[src/rtl/key_sched_ctrl_if.sv]
// Handshake bundle between the key-schedule sequencer and the shared GenSubKey
// instance; master is the sequencer side, slave is GenSubKey.
interface key_sched_ctrl_if #(
  parameter int KEY_LEN  = 128,
  parameter int WORD_LEN = 32
);
  logic                sub_valid_in;
  logic [KEY_LEN-1:0]  sub_data_in;
  logic [WORD_LEN-1:0] sub_rcon;
  logic                sub_valid_out;
  logic [KEY_LEN-1:0]  sub_data_out;

  modport master (
    output sub_valid_in,
    output sub_data_in,
    output sub_rcon,
    input  sub_valid_out,
    input  sub_data_out
  );

  modport slave (
    input  sub_valid_in,
    input  sub_data_in,
    input  sub_rcon,
    output sub_valid_out,
    output sub_data_out
  );
endinterface

[src/rtl/key_sched_ctrl.sv]
// AES-128 key expansion sequencer: steps one external GenSubKey through rounds
// 1..10 with the matching Rcon and keeps all 11 round keys in a readable bank.
module key_sched_ctrl #(
  parameter int KEY_LEN    = 128,
  parameter int WORD_LEN   = 32,
  parameter int NUM_ROUNDS = 10,
  parameter int TIMEOUT    = 15
) (
  input  logic               clk,
  input  logic               reset,
  input  logic               start,
  input  logic [KEY_LEN-1:0] key_in,
  output logic               busy,
  output logic               done,
  output logic               keys_valid,
  output logic               error,
  input  logic [3:0]         rd_addr,
  output logic [KEY_LEN-1:0] rd_key,
  key_sched_ctrl_if.master   sub
);

  localparam int CNT_W = $clog2(TIMEOUT + 1);

  typedef enum logic [1:0] {IDLE, ISSUE, WAIT} state_t;

  state_t             state;
  logic [3:0]         round;
  logic [7:0]         rc;
  logic [CNT_W-1:0]   wait_cnt;
  logic [KEY_LEN-1:0] prev_key;
  logic [KEY_LEN-1:0] bank [0:NUM_ROUNDS];

  function automatic logic [7:0] xtime(input logic [7:0] b);
    return {b[6:0], 1'b0} ^ (b[7] ? 8'h1B : 8'h00);
  endfunction

  // The previous round key and current Rcon are already registered, so they
  // feed GenSubKey directly and are stable across the whole issue cycle.
  assign sub.sub_data_in = prev_key;
  assign sub.sub_rcon    = {rc, {(WORD_LEN-8){1'b0}}};

  always_ff @(posedge clk or negedge reset) begin
    if (!reset) begin
      state            <= IDLE;
      round            <= '0;
      rc               <= '0;
      wait_cnt         <= '0;
      prev_key         <= '0;
      busy             <= 1'b0;
      done             <= 1'b0;
      keys_valid       <= 1'b0;
      error            <= 1'b0;
      sub.sub_valid_in <= 1'b0;
      for (int i = 0; i <= NUM_ROUNDS; i++) bank[i] <= '0;
    end else begin
      done             <= 1'b0;
      sub.sub_valid_in <= 1'b0;
      case (state)
        IDLE: begin
          if (start) begin
            bank[0]          <= key_in;
            prev_key         <= key_in;
            round            <= 4'd1;
            rc               <= 8'h01;
            keys_valid       <= 1'b0;
            error            <= 1'b0;
            busy             <= 1'b1;
            sub.sub_valid_in <= 1'b1;
            state            <= ISSUE;
          end
        end
        ISSUE: begin
          wait_cnt <= '0;
          state    <= WAIT;
        end
        WAIT: begin
          if (sub.sub_valid_out) begin
            bank[round] <= sub.sub_data_out;
            prev_key    <= sub.sub_data_out;
            if (round == 4'(NUM_ROUNDS)) begin
              done       <= 1'b1;
              keys_valid <= 1'b1;
              busy       <= 1'b0;
              state      <= IDLE;
            end else begin
              round            <= round + 4'd1;
              rc               <= xtime(rc);
              sub.sub_valid_in <= 1'b1;
              state            <= ISSUE;
            end
          end else if (wait_cnt == CNT_W'(TIMEOUT - 1)) begin
            // A stalled GenSubKey abandons the run; keys_valid stays low.
            error <= 1'b1;
            busy  <= 1'b0;
            state <= IDLE;
          end else begin
            wait_cnt <= wait_cnt + 1'b1;
          end
        end
        default: state <= IDLE;
      endcase
    end
  end

  // Reads see the bank before any same-edge write; unused addresses read zero.
  always_ff @(posedge clk or negedge reset) begin
    if (!reset) begin
      rd_key <= '0;
    end else if (rd_addr <= 4'(NUM_ROUNDS)) begin
      rd_key <= bank[rd_addr];
    end else begin
      rd_key <= '0;
    end
  end

endmodule

[src/flat_wrapper.sv]
// flat-port wrapper written by rule: the top's interface ports become plain ports
module key_sched_ctrl_flat 
#(
  parameter int KEY_LEN    = 128,
  parameter int WORD_LEN   = 32,
  parameter int NUM_ROUNDS = 10,
  parameter int TIMEOUT    = 15
)
  (clk, reset, start, key_in, busy, done, keys_valid, error, rd_addr, rd_key, sub_sub_valid_in, sub_sub_data_in, sub_sub_rcon, sub_sub_valid_out, sub_sub_data_out);
  key_sched_ctrl_if #(.KEY_LEN(KEY_LEN), .WORD_LEN(WORD_LEN)) sub_i ();
  input  logic clk;
  input  logic reset;
  input  logic start;
  input  logic [KEY_LEN-1:0] key_in;
  output logic busy;
  output logic done;
  output logic keys_valid;
  output logic error;
  input  logic [3:0] rd_addr;
  output logic [KEY_LEN-1:0] rd_key;
  output wire logic [$bits(sub_i.sub_valid_in)-1:0] sub_sub_valid_in;
  output wire logic [$bits(sub_i.sub_data_in)-1:0] sub_sub_data_in;
  output wire logic [$bits(sub_i.sub_rcon)-1:0] sub_sub_rcon;
  input wire logic [$bits(sub_i.sub_valid_out)-1:0] sub_sub_valid_out;
  input wire logic [$bits(sub_i.sub_data_out)-1:0] sub_sub_data_out;
  assign sub_sub_valid_in = sub_i.sub_valid_in;
  assign sub_sub_data_in = sub_i.sub_data_in;
  assign sub_sub_rcon = sub_i.sub_rcon;
  assign sub_i.sub_valid_out = sub_sub_valid_out;
  assign sub_i.sub_data_out = sub_sub_data_out;
  key_sched_ctrl #(.KEY_LEN(KEY_LEN), .WORD_LEN(WORD_LEN), .NUM_ROUNDS(NUM_ROUNDS), .TIMEOUT(TIMEOUT)) u_core (.clk(clk), .reset(reset), .start(start), .key_in(key_in), .busy(busy), .done(done), .keys_valid(keys_valid), .error(error), .rd_addr(rd_addr), .rd_key(rd_key), .sub(sub_i));
endmodule
[config.mk]
export PLATFORM = ihp-sg13g2
export DESIGN_NAME = key_sched_ctrl_flat
export DESIGN_NICKNAME = d
export VERILOG_FILES = /design/src/rtl/key_sched_ctrl_if.sv /design/src/rtl/key_sched_ctrl.sv /design/src/flat_wrapper.sv
export SDC_FILE = /design/constraint.sdc
export NUM_CORES = 2
export LEC_CHECK = 0
export BUFFER_PORTS_ARGS = -buffer_cell sg13g2_buf_4
export CAP_MARGIN = 20
export CORE_MARGIN = 24
export CORE_UTILIZATION = 45
export DETAILED_ROUTE_END_ITERATION = 6
export PLACE_DENSITY = 0.65
export SKIP_LAST_GASP = 1
export SLEW_MARGIN = 20
export SYNTH_ARGS = -nofsm -noshare
export SYNTH_HDL_FRONTEND = slang
export SYNTH_SLANG_ARGS = --single-unit
[constraint.sdc]
create_clock -name clk -period 2.56 [get_ports clk]
set_clock_uncertainty 0.05 [all_clocks]
set_input_delay 0.512 -clock clk [delete_from_list [all_inputs] [get_ports clk]]
set_output_delay 0.512 -clock clk [all_outputs]
set_load 0.02 [all_outputs]
==> impl_metrics.env <==
export IMPL_tap_cells=0
export IMPL_synth_cell_types=34
export IMPL_slew_headroom_pct=80.0
export IMPL_wl_metal3_mm=151
export IMPL_start_kind="flip-flop"
export IMPL_worstPathMaxFanout=8
export IMPL_grt_max_degree=17
export IMPL_violations="max-fanout violations"
export IMPL_synthTopCellsByCount="1837 x mux2_1, 1687 x dfrbpq_1, 492 x buf_1, 442 x o21ai_1, 305 x nor2_1"
export IMPL_grt_use_total_pct=10.3
export IMPL_rows=150
export IMPL_synth_comb_area_leader="multiplexers"
export IMPL_max_cap_violations=0
export IMPL_synth_top_area_cell="dfrbpq_1"
export IMPL_tns_ns=0
export IMPL_synth_xor_area_share_pct=0.0296
export IMPL_nets=7877
export IMPL_p_per_area_mw_per_mm2=498
export IMPL_syn_area_per_cell_um2=22.7
export IMPL_core_area_mm2=0.324
export IMPL_critical_path_class="reg2reg"
export IMPL_drive_above_1_share_pct=14.3
export IMPL_wl_metal4_mm=4.28
export IMPL_worstHoldPathType="in2reg"
export IMPL_grt_setup_unrepaired="no"
export IMPL_htree_levels=5
export IMPL_total_power_mw=83.3
export IMPL_die_area_mm2=0.384
export IMPL_clock_latency_ns=0.46
export IMPL_cts_resized=0
export IMPL_ios=557
export IMPL_syn_inst=6481
export IMPL_grt_antenna_before_repair=6
export IMPL_drtIter0Drc=2295
export IMPL_maxUsedRoutingLayer="Metal5"
export IMPL_die_w_um=620
export IMPL_drv_fanout=2
export IMPL_drt_metal2_wl_mm=160
export IMPL_finalHoldViolCount=0
export IMPL_ir_drop_mv=14.2
export IMPL_nFillCells=16800
export IMPL_required_ns=2.84
export IMPL_ys_seq_elements=1687
export IMPL_ant_nets=0
export IMPL_period_needed_ns=2.02
export IMPL_worst_pin_slew_ns=0.502
export IMPL_rr_worst_depth=7
export IMPL_grt_pass1_vias=56800
export IMPL_min_delay_path_depth=2
export IMPL_status="finished with violations"
export IMPL_dominantRegCellSynth="dfrbpq_1"
export IMPL_yosys_area_share_simple_pct=6.10
export IMPL_yosysWarnings=1
export IMPL_dp_hpwl_mm=244
export IMPL_grt_overflow=0
export IMPL_initial_utilization_pct=45.4
export IMPL_fin_crit_sh_pct=79.0
export IMPL_num_vias=51600
export IMPL_drc_errors=0
export IMPL_ctsHoldBuffers=0
export IMPL_gp_congestion=0.576
export IMPL_cts_buffer_depth=4
export IMPL_crit_arrival_ns=2.30
export IMPL_crit_path_frequent_cell="buf_8"
export IMPL_synthMuxAreaShare_pct=23.8
export IMPL_maxSlewViolCount=0
export IMPL_wl_per_cell_um=41.4
export IMPL_numCtsBuffers=260
export IMPL_power_leakage_nw=11100
export IMPL_cts_tree="done"
export IMPL_syn2layout_area_growth_pct=13.7
export IMPL_slowest_stage="nand4_1"
export IMPL_grt_pass1_wl_mm=463
export IMPL_cts_sinks=1687
export IMPL_vias_per_cell=6.76
export IMPL_yosysMostFrequentCell="mux2_1"
export IMPL_routed_wl_mm=316
export IMPL_firstDrtPassIters=5
export IMPL_endpoint_kind="flip-flop"
export IMPL_ys_seq_area_share_pct=56.2
export IMPL_max_stage_delay_ns=0.35
export IMPL_netlist_area_mm2=0.147
export IMPL_fmax_mhz=494
export IMPL_path_clk_slew_ns=0.03
export IMPL_path_cells="nor2b_2 -> nand4_1 -> nor2_2 -> buf_8 -> buf_8 -> buf_1 -> mux2_1"
export IMPL_ys_top_cells_by_area="dfrbpq_1 56%, mux2_1 23%, o21ai_1 2.7%, buf_1 2.4%, buf_8 1.7%"
export IMPL_setup_violations=0
export IMPL_io_buffer_count=532
export IMPL_cts_setup_buffers=0
export IMPL_synth_compound_area_share_pct=6.61
export IMPL_yosysTopAreaCellShare_pct=56.2
export IMPL_die_y_um=620
export IMPL_cts_root_buf="buf_16"
-- kinds of logic after synthesis --
family,after synthesis
xor+xnor,3
buf+inv,905
mux,1882
other cells,1
simple gates,1042
flops,1687
compound gates,961
-- critical path: cells and delay by family (launching register included) --
kind	cells	cell delay [ns]
buffers and inverters	3	0.48
DFF	1	0.26
muxes	1	0.20
and+or+nand+nor	3	0.89
-- cell type report --
type                    count  area (µm²)  share of cell area (%)
repair buffers           1734       18200                    10.9
clock buffers             273       12400                    7.40
diodes                      4        21.8                  0.0130
inverters                  18        99.8                  0.0597
clock inverters             1        5.44                 0.00325
flip-flops and latches   1687       82600                    49.4
tie cells                  24         174                   0.104
multi-input cells        3888       53800                    32.2
-- state kept, by name, summed over array words and instances, names as in the netlist, 2 cells and up --
name and cells:
u_core.rc 8, u_core.round 4, u_core.sub.sub_data_in 128, u_core.state 2
u_core.bank 1408, u_core.rd_key 128, u_core.wait_cnt 4
-- cell usage in the layout, fill, tap and decap left out, types with 3 or more instances in the layout --
cell type / instances
a21o_1: 88
a21oi_1: 217
a221oi_1: 84
a22oi_1: 130
and2_1: 134
antennanp: 4
buf_1: 930
buf_16: 278
buf_2: 168
buf_4: 575
buf_8: 56
dfrbpq_1: 1687
inv_1: 18
mux2_1: 1837
mux4_1: 45
nand2_1: 140
nand2b_1: 257
nand3_1: 3
nor2_1: 305
nor2b_1: 7
nor3_1: 4
nor3_2: 4
o21ai_1: 442
or2_1: 132
or4_1: 44
tielo: 24
xor2_1: 3
-- metal layers --
layer / vias up / global-route usage, %
Metal5: - / 0
Metal1: 26200 / -
Metal4: 2 / 0.0370
Metal3: 598 / 18.0
Metal2: 24800 / 23.6
-- per-stage QoR --
stage | setup WS (ns) | std cells | utilization (%) | area, µm² | hold WS [ns]
floorplan | 0.911 | 6504 | - | 147000 | 0.247
global placement | 0.269 | 7351 | 47.8 | 155000 | 0.225
detailed placement | 0.261 | 7351 | 47.8 | 155000 | 0.228
CTS | 0.538 | 7625 | 51.6 | 167000 | 0.0516
global route | 0.380 | 7625 | 51.6 | 167000 | 0.0529
finish | 0.537 | 7629 | 51.6 | 167000 | 0.212
-- path summary, 6_finish.rpt --
| path | startpoint | endpoint | slack (ns) |
|---|---|---|---|
| max | u_core.state[1]$_DFFE_PN0P_ | u_core.bank[502]$_DFFE_PN0P_ | 0.54 |
| min | sub_sub_data_out[60] | u_core.bank[316]$_DFFE_PN0P_ | 0.21 |
| max reg2reg | u_core.state[1]$_DFFE_PN0P_ | u_core.bank[502]$_DFFE_PN0P_ | 0.54 |
| min reg2reg | u_core.sub.sub_data_in[88]$_DFFE_PN0P_ | u_core.sub.sub_data_in[88]$_DFFE_PN0P_ | 0.23 |
| max in group asynchronous | reset | u_core.bank[909]$_DFFE_PN0P_ | 1.22 |
| min in group asynchronous | reset | u_core.bank[737]$_DFFE_PN0P_ | 0.45 |
-- power by group --
group	switching (mW)	internal, mW
logic	5.85	7.05
registers	2.35	44.5
clock network	8.08	15.5
Power figures use the tool's default switching activity.
